**src/rtl/jk_timer_pkg.sv**
```systemverilog
// Shared types and limits for the jk_timer loadable down-counter.
`default_nettype none

package jk_timer_pkg;

  typedef enum logic [1:0] {
    IDLE  = 2'd0,
    COUNT = 2'd1,
    DONE  = 2'd2
  } jk_timer_state_t;

  localparam int WIDTH_MAX    = 16;
  localparam int PRESCALE_MAX = 256;

endpackage

`default_nettype wire

```
**src/rtl/jk_timer_prescale.sv**
```systemverilog
// Prescaler: emits one tick per PRESCALE incremented cycles; clr restarts the phase.
`default_nettype none

module jk_timer_prescale #(
  parameter int PRESCALE = 1
) (
  input  logic CLK,
  input  logic R,
  input  logic clr,
  input  logic inc,
  output logic tick
);

  localparam int CW = (PRESCALE > 1) ? $clog2(PRESCALE) : 1;

  generate
    if (PRESCALE > 1) begin : g_div
      localparam logic [CW-1:0] LAST = CW'(PRESCALE - 1);
      logic [CW-1:0] cnt;

      assign tick = inc & (cnt == LAST);

      always_ff @(posedge CLK) begin
        if (R || clr) begin
          cnt <= '0;
        end else if (inc) begin
          cnt <= (cnt == LAST) ? '0 : cnt + CW'(1);
        end
      end
    end else begin : g_bypass
      logic unused_bypass;
      assign unused_bypass = CLK ^ R ^ clr;
      assign tick          = inc;
    end
  endgenerate

endmodule

`default_nettype wire

```
**src/rtl/jk_timer.sv**
```systemverilog
// Loadable, cascadable down-counter with registered terminal-count pulse and
// a JK-style sticky interrupt latch (J = expiry tick, K = ACK).
`default_nettype none

module jk_timer
  import jk_timer_pkg::*;
#(
  parameter int WIDTH    = 8,
  parameter int PRESCALE = 1
) (
  input  logic             CLK,
  input  logic             R,
  input  logic             EN,
  input  logic             LD,
  input  logic [WIDTH-1:0] D,
  input  logic             MODE,
  input  logic             ACK,
  output logic [WIDTH-1:0] Q,
  output logic             TC,
  output logic             IRQ,
  output logic             RUN
);

  jk_timer_state_t state, next_state;
  logic [WIDTH-1:0] reload;
  logic             presc_tick;
  logic             tick;
  logic             zero_tick;
  logic             presc_inc;

  assign presc_inc = EN & (state == COUNT);

  jk_timer_prescale #(
    .PRESCALE (PRESCALE)
  ) u_prescale (
    .CLK  (CLK),
    .R    (R),
    .clr  (LD),
    .inc  (presc_inc),
    .tick (presc_tick)
  );

  // A load in the same cycle swallows the tick, so no TC and no IRQ set.
  assign tick      = presc_tick & ~LD;
  assign zero_tick = tick & (Q == '0);

  always_ff @(posedge CLK) begin
    if (R) begin
      state <= IDLE;
    end else begin
      state <= next_state;
    end
  end

  always_comb begin
    next_state = state;
    case (state)
      IDLE:    if (LD) next_state = COUNT;
      COUNT: begin
        if (LD)                      next_state = COUNT;
        else if (zero_tick && !MODE) next_state = DONE;
      end
      DONE:    if (LD) next_state = COUNT;
      default: next_state = IDLE;
    endcase
  end

  always_comb begin
    RUN = (state == COUNT);
  end

  always_ff @(posedge CLK) begin
    if (R) begin
      Q      <= '0;
      reload <= '0;
    end else if (LD) begin
      Q      <= D;
      reload <= D;
    end else if (tick) begin
      if (Q != '0) begin
        Q <= Q - WIDTH'(1);
      end else if (MODE) begin
        Q <= reload;
      end
    end
  end

  // Set dominates clear so an expiry coinciding with ACK is never lost.
  always_ff @(posedge CLK) begin
    if (R) begin
      TC  <= 1'b0;
      IRQ <= 1'b0;
    end else begin
      TC <= zero_tick;
      if (zero_tick) begin
        IRQ <= 1'b1;
      end else if (ACK) begin
        IRQ <= 1'b0;
      end
    end
  end

endmodule

`default_nettype wire

```
**config.mk**
```make
export PLATFORM = ihp-sg13g2
export DESIGN_NAME = jk_timer
export DESIGN_NICKNAME = d
export VERILOG_FILES = /design/src/rtl/jk_timer_pkg.sv /design/src/rtl/jk_timer_prescale.sv /design/src/rtl/jk_timer.sv
export SDC_FILE = /design/constraint.sdc
export NUM_CORES = 1
export LEC_CHECK = 0
export ABC_AREA = 1
export BUFFER_PORTS_ARGS = -buffer_cell sg13g2_buf_4
export CAP_MARGIN = 20
export CORE_AREA = 18 18 81 84
export DETAILED_ROUTE_END_ITERATION = 12
export DIE_AREA = 0 0 99 102
export GPL_ROUTABILITY_DRIVEN = 0
export PLACE_DENSITY = 0.75
export RECOVER_POWER = 50
export SYNTH_ARGS = -nofsm -noshare
export SYNTH_HDL_FRONTEND = slang
export SYNTH_SLANG_ARGS = --single-unit
```
**constraint.sdc**
```tcl
create_clock -name CLK -period 4.4 [get_ports CLK]
set_clock_uncertainty 0.2 [all_clocks]
set_input_delay 0.22 -clock CLK [delete_from_list [all_inputs] [get_ports CLK]]
set_output_delay 0.22 -clock CLK [all_outputs]
set_load 0.1 [all_outputs]
```
Word level (Yosys, flattened, before mapping)
Cells that the tools add are included.
{"block": "classes", "add_sub_neg": 1, "eq_ne": 4, "n_mux": 10, "bitwise_logic": 4, "n_reduce_logical": 11}
{"cell": "8-bit 2-to-1 mux", "n": 4}
{"cell": "8-bit logical NOT", "n": 1}
{"cell": "8-bit nonzero test", "n": 1}
{"cell": "8-bit by 1-bit subtractor with 8-bit output (second input constant)", "n": 1}
{"cell": "2-bit 2-to-1 mux", "n": 3}
{"cell": "2-bit one-hot mux with 2 select lines", "n": 1}
{"cell": "2-bit AND reduction", "n": 2}
{"cell": "2-bit nonzero test", "n": 2}
{"cell": "1-bit AND", "n": 3}
{"cell": "3-bit by 2-bit != test with 1-bit output (second input constant)", "n": 1}
{"cell": "3-bit nonzero test", "n": 1}
{"cell": "2-bit by 1-bit == test with 1-bit output (second input constant)", "n": 1}
{"cell": "2-bit == test (second input constant)", "n": 1}
{"cell": "2-bit logical NOT", "n": 1}
{"cell": "1-bit 2-to-1 mux", "n": 2}
{"cell": "2-bit by 1-bit != test with 1-bit output (second input constant)", "n": 1}
{"cell": "2-bit OR reduction", "n": 1}
{"cell": "1-bit logical AND", "n": 1}
{"cell": "1-bit logical NOT", "n": 1}
{"cell": "1-bit inverter", "n": 1}
{"block": "word_totals", "ff_bits": 20, "in_bits": 14, "output_inout_bits": 11, "word_cells": 35}

Logic depth before layout (Yosys ltp)
Gate-level depths: netlist of the first run.
{"block": "depth", "ltp_word": 8, "ltp_mapped": 9, "depth_no_buf": 9}

By module
From an unflattened synthesis of the first run, not the netlist that was laid out.
{"block": "unflattened", "cells_unflattened": 155, "hier_area_um2": 2063.0}
{"module": "jk_timer", "instances": 1, "cells_per_inst": 154, "area_per_inst_um2": 2055.7, "seq_area_each_um2": 979.8}
{"module": "jk_timer_prescale", "instances": 1, "cells_per_inst": 1, "area_per_inst_um2": 7.3, "seq_area_each_um2": 0.0}

Least setup slack after synthesis of the first run
Ideal clock, no wire load.
{"block": "synth_path", "path_kind": "flip-flop to flip-flop", "startpoint": "register state[0]", "endpoint": "register Q[7]", "setup_ps": 119, "arrival_ps": 1500, "required_ps": 4081, "slack_ps": 2581, "stages_incl_launch_ff": 9, "path_buffers": 0, "period_less_slack_ps": 1819, "path_cell_list": "dfrbpq_1 -> inv_1 -> nor2_1 -> nand2_1 -> nor2_1 -> nand2_2 -> nand2_2 -> nor2b_1 -> nor2_2"}
{"block": "synth_between", "elab_chain_cells": 5}
{"item": "start: declaration", "line": "jk_timer.sv:24", "source": "jk_timer_state_t state, next_state;"}
{"item": "start signal: assignment", "line": "jk_timer.sv:51", "source": "state <= next_state;"}
{"item": "2-bit by 1-bit == test with 1-bit output"}
{"item": "named net RUN", "line": "jk_timer.sv:21", "source": "output logic RUN"}
{"item": "1-bit AND", "line": "jk_timer.sv:31", "source": "assign presc_inc = EN & (state == COUNT);"}
{"item": "1-bit AND", "line": "jk_timer.sv:44", "source": "assign tick = presc_tick & ~LD;"}
{"item": "2-bit nonzero test (no source line)"}
{"item": "2-bit AND reduction (no source line)"}
{"item": "end signal: assignment", "line": "jk_timer.sv:81", "source": "Q <= Q - WIDTH'(1);"}
{"item": "end signal: assignment", "line": "jk_timer.sv:83", "source": "Q <= reload;"}
{"item": "end: declaration", "line": "jk_timer.sv:18", "source": "output logic [WIDTH-1:0] Q,"}
The timed path passes the listed nets, and every way through them passes these cells.
A chain may end at the register's enable or synchronous reset.

Worst setup path after layout of the first run
{"block": "layout_path", "startpoint": "register Q[0]", "endpoint": "register Q[7]"}
{"block": "layout_between", "elab_chain_cells": 4, "elab_cells_between_ends": 7, "cone_classes": "add/sub (1); mux (3); reduce/logical (3)"}
{"item": "8-bit by 1-bit subtractor with 8-bit output / 8-bit nonzero test (equally long branches)", "line": "jk_timer.sv:81, jk_timer.sv:80"}
{"item": "8-bit 2-to-1 mux", "line": "jk_timer.sv:80", "source": "if (Q != '0) begin"}
{"item": "8-bit 2-to-1 mux", "line": "jk_timer.sv:79", "source": "end else if (tick) begin"}
{"item": "8-bit 2-to-1 mux", "line": "jk_timer.sv:76", "source": "end else if (LD) begin"}
Parallel ways exist; a longest one is shown, timed or not. The select of a mux whose other input is x is not followed.

==> results of run 1 <==
==> worst max-delay path, cell delays in order, from the launching register on <==
cell	delay, ns
dfrbpq_1	0.26
nor2_2	0.08
nand4_1	0.21
nor3_2	0.24
nand3_1	0.18
nand2_2	0.12
nand2_2	0.14
nor2b_1	0.11
nor2_2	0.05
==> layer usage <==
layer | track usage | up-vias
Metal5 | 0 | -
Metal1 | - | 592
Metal4 | 0 | 0
Metal2 | 0.145 | 458
Metal3 | 0.0896 | 27
==> kinds of logic (layout without fill, tap and decap cells) <==
group / after synthesis / in the layout / share of synthesized area
and+or+nand+nor: 82 / 82 / 0.325
AOI/OAI and AO/OA: 26 / 26 / 0.117
buffers and inverters: 24 / 57 / 0.0699
DFF: 20 / 20 / 0.478
other: 1 / 20 / 0.00354
xor gates and xnor gates: 1 / 1 / 0.00708
==> per-stage QoR <==
step                instances  total power (uW)  instance area (sq um)
floorplan                 173               329                   2190
global placement          198               353                   2540
detailed placement        198               354                   2540
CTS                       204               413                   2600
global route              206               429                   2580
finish                    206               409                   2580
==> state kept, by name, summed over array words and instances, names as in the netlist <==
signal / flops
IRQ: 1
Q: 8
reload: 8
TC: 1
state: 2
==> synthesized netlist by cell type (2+ instances only) <==
cell,instances
a21oi_1,22
buf_1,5
dfrbpq_1,20
inv_1,18
nand2_1,44
nand2_2,2
nand2b_1,3
nand3_1,18
nor2_1,8
nor2_2,2
o21ai_1,3
==> cells in the final DEF (no fill, tap or decap) <==
master / netlist / routed
nand3_1: 18 / 18
nand2b_1: 3 / 3
nand4_1: 1 / 1
nand2_1: 44 / 44
dlygate4sd3_1: 0 / 3
nor2_1: 8 / 8
dfrbpq_1: 20 / 20
a21o_1: 1 / 1
buf_2: 1 / 5
tiehi: 1 / 20
xor2_1: 1 / 1
inv_1: 18 / 18
nor2_2: 2 / 2
nor2b_1: 1 / 1
nor3_2: 1 / 1
and2_1: 1 / 1
buf_4: 0 / 16
buf_1: 5 / 15
nor3_1: 1 / 1
nand2_2: 2 / 2
a21oi_1: 22 / 22
o21ai_1: 3 / 3
==> worst max-delay path by stage <==
stage / start / endpoint / slack (ns) / cells after the start
floorplan: state[0]$_SDFFE_PP0P_ / Q[7]$_SDFFE_PP0P_ / 2.58 / 8
global placement: Q[0]$_SDFFE_PP0P_ / Q[7]$_SDFFE_PP0P_ / 2.84 / 8
detailed placement: Q[0]$_SDFFE_PP0P_ / Q[7]$_SDFFE_PP0P_ / 2.76 / 8
CTS: Q[0]$_SDFFE_PP0P_ / Q[7]$_SDFFE_PP0P_ / 2.73 / 8
global route: Q[0]$_SDFFE_PP0P_ / Q[7]$_SDFFE_PP0P_ / 2.61 / 8
finish: Q[0]$_SDFFE_PP0P_ / Q[7]$_SDFFE_PP0P_ / 2.70 / 8
==> where the power goes <==
part | total [uW] | switching (uW) | internal, uW
Combinational | 84.9 | 57.8 | 27.1
Sequential | 264 | 6.49 | 257
Clock | 60.2 | 37.5 | 22.6
==> what timing repair did <==
action | CTS | global route
hold buffers | 1 | 2
endpoints found under the hold margin | 3 | 2
gates resized for setup | 0 | 0
==> layout make-up <==
type	instances	area, sq um
Fill cell	234	1430
Sequential cell	20	980
Multi-Input combinational cell	109	920
Timing Repair Buffer	34	390
Tie cell	20	145
Inverter	18	98.0
Clock buffer	5	45.4
==> impl_metrics.csv, run 1 <==
group,metric,value,unit
worst_hold_path,min_from,"D[6]",
routing,wl_per_cell,18.2,um
routing,routed_wl,3740,um
cts,htree_levels,2,
floorplanning,nWellTaps,0,
cts,cts.sinks,20,
flow_run,drv_cap,0,
worst_setup_path,regToRegEndpoint,"Q[7]$_SDFFE_PP0P_",
routing,metal2_length,1990,um
timing,hold_viol,0,
timing,setup_slack,2.70,ns
timing,tightest_slew,0.430,ns
yosys,synthTopCellsByArea,"dfrbpq_1 48%, nand2_1 16%, a21oi_1 9.7%, nand3_1 8.0%, inv_1 4.8%",
routing,drtIter0Drc,57,
worst_setup_path,critPathMaxFanout,8,
timing,relSlewSlack,0.829,
routing,drc,0,
timing,slew_viol_final,0,
worst_hold_path,hp-class,"input pin to flip-flop",
floorplanning,num_rows,17,
floorplanning,die_x,99,um
yosys,ys_types,20,
finish,utilization,0.643,
finish,drive_above_1_share,0.126,
yosys,synth_top_area_frac,0.478,
yosys,syn_inst,154,
cts,cts_root_buf,"buf_2",
yosys,synth_top_flop_cell,"dfrbpq_1",
global_routing,grt_pass1_vias,1086,
floorplanning,start_util,0.511,
cts,post-cts-setup-buffers,0,
floorplanning,fp.coreArea,4010,sq um
global_routing,grt_use_total,0.0573,
placement,hpwlAfterDp,3040,um
floorplanning,die_area,10100,sq um
run_status,outcome,"finished, final reports clean",
floorplanning,ios,25,
timing,whs,0.0234,ns
routing,viasPerCell,5.23,
timing,fmax,0.589,GHz
yosys,yosys_warnings,1,
floorplanning,die-height,102,um
worst_hold_path,holdPathStages,3,
routing,routed.top_layer,"Metal4",
global_routing,grt_max_degree,9,
routing,num_vias,1077,
routing,ant_nets,0,
yosys,synth_seq_area_share,0.478,
global_routing,globalRoute.totalOverflow,0,
yosys,synth_area_per_cell,13.3,sq um
worst_setup_path,crit_arrival,1.58,ns
yosys,ys_ff_latch,20,
routing,dr_wl_metal4,109,um
timing,finalSetupViolations,0,
timing,tns,0,ns
cts,worstSkewPairLatency,0.20,ns
worst_setup_path,worstPathRequired,4.28,ns
pwr,leakagePower,0.0956,uW
timing,period_share,0.386,
timing,layout_min_cycle_time,1.70,ns
global_routing,grt_pass1_wl,6290,um
finish,n_antenna_cell,0,
pwr,irDropWorstVdd,2.27,mV
cts,clkSlewWorstSetupHoldPaths,0.06,ns
finish,syn_to_final_growth,25.8,%
yosys,netlist_area,2050,sq um
placement,dpl_worst_slack,2.76,ns
global_routing,antenna_found_initial,0,
placement,io_buffers,24,
timing,rsz0062_at_grt,"no",
worst_setup_path,critPathCaptureType,"flip-flop",
cts,clock_path_buffers,2,
yosys,yosys.area.top_type,"dfrbpq_1",
worst_setup_path,worstRegToRegCells,8,
cts,tritoncts,"built",
routing,dr.pass1.iters,4,
cts,cts_buffers,5,
timing,drv_fanout,0,
worst_setup_path,r2r_slack,2.70,ns
worst_setup_path,startpoint_type,"flip-flop",
finish,nNetsFinal,222,
worst_setup_path,critPathKind,"flip-flop to flip-flop",
worst_hold_path,holdPathEnd,"reload[6]$_SDFFE_PP0P_",
pwr,power_density,159,nW/um^2
routing,wl_metal3,1640,um
worst_setup_path,worstReg2RegStart,"Q[0]$_SDFFE_PP0P_",
Power figures use the tool's default switching activity.
==> inputs of run 2 (changes only) <==
CORE_AREA = unset   (was 18 18 81 84)
CORE_UTILIZATION = 49   (was unset)
DIE_AREA = unset   (was 0 0 99 102)
PLACE_DENSITY = 0.73   (was 0.75)
clock period = 1.4 ns   (was 4.4 ns; I/O delays follow)
==> run 2 against run 1 <==
Net effect:
- the flow now finishes with violations (setup timing)
- die area is 1.6% lower
- clock power grew to 3.8 times the previous value
- clock-buffer cell count is 3 higher
- power grew to 3.4 times the previous value
- hold slack worse by 0.0062 ns
- critical path depth is 6 higher
- global-route usage is 0.39 points higher
- final cell count is 22% higher
- critical endpoint is now Q[4]$_SDFFE_PP0P_
==> impl_metrics.csv, run 2 (synthesis gave the netlist of run 1 again) <==
group,metric,value,unit
global_routing,grt_pass1_wl,6570,um
pwr,power.clock.fraction,0.160,
pwr,power_switching,364,uW
run_status,outcome,"finished with violations",
run_status,violations,"setup timing",
global_routing,antenna_found_initial,0,
flow_run,drv_cap,0,
floorplanning,ios,25,
routing,wl_per_cell,17.9,um
cts,tritoncts,"built",
worst_setup_path,crit_arrival,1.34,ns
worst_setup_path,startpoint_type,"flip-flop",
pwr,p_seq_frac,0.586,
routing,ant_nets,0,
floorplanning,num_rows,16,
routing,drc,0,
floorplanning,die-height,99.7,um
pwr,leakagePower,0.0699,uW
routing,dr.pass1.iters,4,
timing,period_share,1.05,
global_routing,grt_pass1_vias,1161,
timing,layout_min_cycle_time,1.47,ns
timing,hold_viol,0,
timing,slew_viol_final,0,
pwr,irDropWorstVdd,3.21,mV
cts,cts.sinks,20,
pwr,power_density,459,nW/um^2
worst_setup_path,r2r_slack,-0.07,ns
global_routing,grt_use_total,0.0611,
finish,fin_area,3080,sq um
pwr,switching_share,0.258,
timing,relSlewSlack,0.829,
cts,clkSlewWorstSetupHoldPaths,0.07,ns
cts,cts_buffers,5,
placement,hpwlAfterDp,3090,um
finish,final_common_cell,"buf_1",
floorplanning,start_util,0.527,
pwr,combPwrFrac,0.254,
timing,fmax,0.682,GHz
timing,rsz0062_at_grt,"yes",
placement,place_area,2620,sq um
timing,setup_slack,-0.0667,ns
floorplanning,nWellTaps,0,
cts,worstSkewPairLatency,0.20,ns
timing,whs,0.0172,ns
finish,drive_above_1_share,0.167,
timing,finalSetupViolations,4,
routing,routed_wl,4520,um
worst_setup_path,critPathKind,"flip-flop to flip-flop",
worst_setup_path,critPathMaxFanout,4,
timing,tightest_slew,0.429,ns
placement,io_buffers,24,
worst_setup_path,worstPathRequired,1.28,ns
finish,final_cell_count_no_fill,252,
placement,dpl_worst_slack,-0.0181,ns
finish,syn_to_final_growth,50.0,%
placement,dp_cells,207,
routing,num_vias,1247,
routing,viasPerCell,4.95,
floorplanning,die_area,9940,sq um
global_routing,grt_max_degree,9,
cts,cts_root_buf,"buf_2",
finish,nNetsFinal,265,
worst_setup_path,critPathCaptureType,"flip-flop",
finish,largestRegisters,"Q x8, reload x8, state x2",
worst_hold_path,hp-class,"input pin to flip-flop",
cts,htree_levels,2,
pwr,intPower,1050,uW
global_routing,globalRoute.totalOverflow,0,
floorplanning,fp.coreArea,3890,sq um
routing,drtIter0Drc,57,
cts,clock_path_buffers,2,
finish,utilization,0.791,
finish,final_cell_mix,"46 x buf_1, 41 x nand2_1, 22 x a21oi_1",
finish,n_antenna_cell,0,
floorplanning,die_x,99.7,um
timing,drv_fanout,0,
-- run 2: cell count changes in the layout (fill, tap and decap cells not counted) --
cell	delta
dlygate4sd3_1	+11
buf_2	+3
dfrbpq_2	+5
buf_1	+31
nor2_2	+3
nand2_1	-3
nor2_1	-3
dfrbpq_1	-5
inv_2	+1
nand2_2	+3
inv_1	-1
buf_4	-1
buf_8	+2
-- run 2: metal layers --
metal / GRT usage / wire length [um] / vias to the layer above / part of all wire
Metal4: 0.00351 / 228 / 0 / 0.050
Metal3: 0.0992 / 1930 / 31 / 0.43
Metal1: - / - / 683 / -
Metal5: 0 / 0 / - / 0
Metal2: 0.148 / 2350 / 533 / 0.52
-- run 2: final timing paths --
path | start | to | cells after the start
setup / recovery | Q[4]$_SDFFE_PP0P_ | Q[4]$_SDFFE_PP0P_ | 14
hold / removal | EN | Q[6]$_SDFFE_PP0P_ | 6
setup reg to reg | Q[4]$_SDFFE_PP0P_ | Q[4]$_SDFFE_PP0P_ | 14
hold reg to reg | IRQ$_SDFFE_PP0P_ | IRQ$_SDFFE_PP0P_ | 2
-- run 2: final cells by class --
| cell class | count | area, sq um |
|---|---|---|
| Timing Repair Buffer | 77 | 833 |
| Inverter | 18 | 99.8 |
| Clock buffer | 8 | 67.1 |
| Tie cell | 20 | 145 |
| Sequential cell | 20 | 989 |
| Multi-Input combinational cell | 109 | 942 |
| Fill cell | 174 | 815 |
-- run 2: repair_timing --
item,CTS,global route
resized for setup,0,11
endpoints found under the setup margin,7,12
hold endpoints to repair,19,0
hold buffers,14,0
pin swaps,1,2
setup buffers,2,21
-- run 2: power by group through the flow --
stage                     registers, uW  clock network, uW  logic (uW)
after CTS                           826                231         326
after floorplan                     908                  0         129
after global routing                827                259         388
after detailed placement            841                  0         293
after global placement              839                  0         290
final                               827                226         358
-- run 2: worst max-delay path: stages (launching register included) --
cell      delay, ns
dfrbpq_2       0.22
buf_1          0.09
buf_1          0.07
buf_1          0.06
buf_1          0.06
buf_1          0.07
buf_1          0.06
buf_1          0.06
buf_1          0.07
nand2_1        0.06
a21oi_1        0.09
nand2_1        0.07
nand2_1        0.05
nand2_1        0.06
a21oi_1        0.06
-- run 2: through the flow --
stage / power (uW) / TNS, ns
2_1_floorplan: 1040 / -1.06
6_report: 1410 / -0.113
5_1_grt: 1470 / -0.829
3_3_place_gp: 1130 / 0
3_5_place_dp: 1130 / -0.0302
4_1_cts: 1380 / 0
==> inputs of run 3 (changes only) <==
ABC_AREA = unset   (was 1)
==> run 3 against run 2 <==
Net effect:
- the run now ends clean
- via count is 10% lower
- critical path depth is 10 lower
- non-clock buffer count is 32 lower
- critical endpoint is now Q[6]$_SDFFE_PP0P_
- highest routed layer unchanged
==> impl_metrics.csv, run 3 <==
group,metric,value,unit
run_status,outcome,"finished, final reports clean",
pwr,power.clock.fraction,0.174,
yosys,ys_ff_latch,20,
floorplanning,die_area,9930,sq um
global_routing,globalRoute.totalOverflow,0,
pwr,intPower,980,uW
yosys,synth_area_per_cell,15.3,sq um
pwr,switching_share,0.226,
pwr,leakagePower,0.0864,uW
timing,hold_viol,0,
floorplanning,fp.coreArea,3890,sq um
finish,n_antenna_cell,0,
timing,tightest_slew,0.440,ns
yosys,synth_top_flop_cell,"dfrbpq_1",
cts,cts_root_buf,"buf_2",
yosys,netlist_area,2050,sq um
timing,setup_slack,0.0725,ns
worst_setup_path,worstPathRequired,1.27,ns
timing,finalSetupViolations,0,
timing,period_share,0.948,
pwr,power_switching,286,uW
worst_setup_path,critPathMaxFanout,6,
cts,tritoncts,"built",
global_routing,antenna_found_initial,0,
yosys,synthTopCellsByArea,"dfrbpq_1 48%, a21oi_1 7.5%, nand2_1 6.7%, o21ai_1 4.0%, inv_1 2.4%",
routing,viasPerCell,5.67,
cts,clkSlewWorstSetupHoldPaths,0.06,ns
finish,final_common_cell,"buf_1",
pwr,p_seq_frac,0.651,
cts,cts_buffers,5,
cts,worstSkewPairLatency,0.19,ns
timing,layout_min_cycle_time,1.33,ns
floorplanning,nWellTaps,0,
worst_setup_path,critPathKind,"flip-flop to flip-flop",
finish,multi_input_comb_area,920,sq um
routing,drtIter0Drc,62,
placement,dpl_worst_slack,0.106,ns
pwr,power_density,469,nW/um^2
routing,drc,0,
timing,rsz0062_at_grt,"no",
timing,relSlewSlack,0.825,
cts,post-cts-setup-buffers,0,
finish,largestRegisters,"Q x8, reload x8, state x2",
timing,fmax,0.753,GHz
global_routing,grt_max_degree,9,
floorplanning,die-height,99.6,um
placement,hpwlAfterDp,3190,um
finish,regArea,987,sq um
timing,whs,0.116,ns
placement,place_area,2510,sq um
global_routing,grt_use_total,0.0652,
cts,cts_resized,0,
yosys,yosys_warnings,1,
floorplanning,ios,25,
floorplanning,die_x,99.6,um
placement,io_buffers,24,
yosys,yosys-top-cells-count,"20 x dfrbpq_1, 19 x nand2_1, 17 x a21oi_1",
timing,slew_viol_final,0,
pwr,combPwrFrac,0.176,
yosys,synth_top_area_frac,0.479,
routing,routed_wl,4160,um
timing,tns,0,ns
finish,drive_above_1_share,0.132,
yosys,yosys.area.top_type,"dfrbpq_1",
routing,wl_per_cell,21.1,um
yosys,yosysMostFrequentCell,"dfrbpq_1",
routing,dr.pass1.iters,4,
worst_setup_path,critPathCaptureType,"flip-flop",
routing,num_vias,1117,
global_routing,grt_pass1_vias,1167,
cts,htree_levels,2,
yosys,synth_seq_area_share,0.479,
cts,cts.sinks,20,
yosys,ys_types,28,
finish,nNetsFinal,210,
routing,ant_nets,0,
global_routing,grt_pass1_wl,7030,um
worst_setup_path,path_cells,"or4_1 -> nor4_2 -> mux2_1 -> a21oi_2",
finish,n_fill_cell,206,
timing,drv_fanout,0,
worst_hold_path,hp-class,"flip-flop to flip-flop",
flow_run,drv_cap,0,
worst_setup_path,crit_arrival,1.20,ns
worst_setup_path,startpoint_type,"flip-flop",
yosys,syn_inst,134,
finish,syn_to_final_growth,31.9,%
finish,final_cell_mix,"23 x buf_1, 20 x tiehi, 19 x nand2_1",
floorplanning,start_util,0.526,
worst_setup_path,critical-path-max-stage-delay,0.30,ns
worst_setup_path,critical_path.slowest_cell,"or4_1",
cts,clock_path_buffers,2,
finish,fin_area,2700,sq um
pwr,irDropWorstVdd,2.96,mV
floorplanning,num_rows,16,
[run 3: cell types whose count changed in the layout (fill, tap and decap cells not counted), sizes merged, moves of 4 or more]
cell	change
a21oi	-4
buf	-31
inv	-9
nand2	-27
nand3	-13
nor2	-5
nor2b	+4
o21ai	+6
[run 3: worst paths after layout]
check	from	slack, ns	endpoint	depth (start not counted)
max	Q[0]$_SDFFE_PP0P_	0.07	Q[6]$_SDFFE_PP0P_	4
max reg2reg	Q[0]$_SDFFE_PP0P_	0.07	Q[6]$_SDFFE_PP0P_	4
min	reload[4]$_SDFFE_PP0P_	0.12	reload[4]$_SDFFE_PP0P_	2
min reg2reg	reload[4]$_SDFFE_PP0P_	0.12	reload[4]$_SDFFE_PP0P_	2
[run 3: power groups by stage]
stage	Sequential [uW]	Combinational, uW	Clock [uW]
after floorplan	886	102	0
after global placement	835	210	0
after detailed placement	838	212	0
after CTS	824	235	228
after global routing	825	241	254
final	824	222	220
[run 3: critical path, delay by kind of cell, from the launching register on]
kind,cells,cell delay (ns)
flops,1,0.22
mux,1,0.22
compound gates,1,0.06
simple gates,2,0.51
[run 3: logic make-up (layout without fill, tap and decap cells)]
kind of cell           count (synthesis)  count (layout)  share of synthesized area
other                                  1              20                    0.00355
buffers and inverters                 18              62                     0.0700
AND/OR/NAND/NOR                       59              59                      0.268
multiplexers                           1               1                    0.00887
flip-flops                            20              20                      0.479
AO/OA/AOI/OAI                         35              35                      0.171
[run 3: timing repair]
| item | CTS | global route |
|---|---|---|
| hold buffers | 13 | 0 |
| setup endpoints to repair | 0 | 0 |
| hold endpoints to repair | 20 | 0 |
[run 3: routing by layer]
layer | GRT usage | wire (um)
Metal5 | 0 | 0
Metal2 | 0.160 | 2280
Metal4 | 0 | 81
Metal3 | 0.107 | 1800
[run 3: cell type report]
class | count | share of cell area
Inverter | 9 | 0.0181
Timing Repair Buffer | 45 | 0.197
Sequential cell | 20 | 0.366
Multi-Input combinational cell | 95 | 0.341
Clock buffer | 8 | 0.0249
Tie cell | 20 | 0.0538
[run 3: stage by stage]
| step | std cells | util | power (uW) |
|---|---|---|---|
| floorplan | 153 | - | 988 |
| global placement | 176 | 0.645 | 1050 |
| detailed placement | 176 | 0.645 | 1050 |
| CTS | 197 | 0.716 | 1290 |
| global route | 197 | 0.694 | 1320 |
| finish | 197 | 0.694 | 1270 |
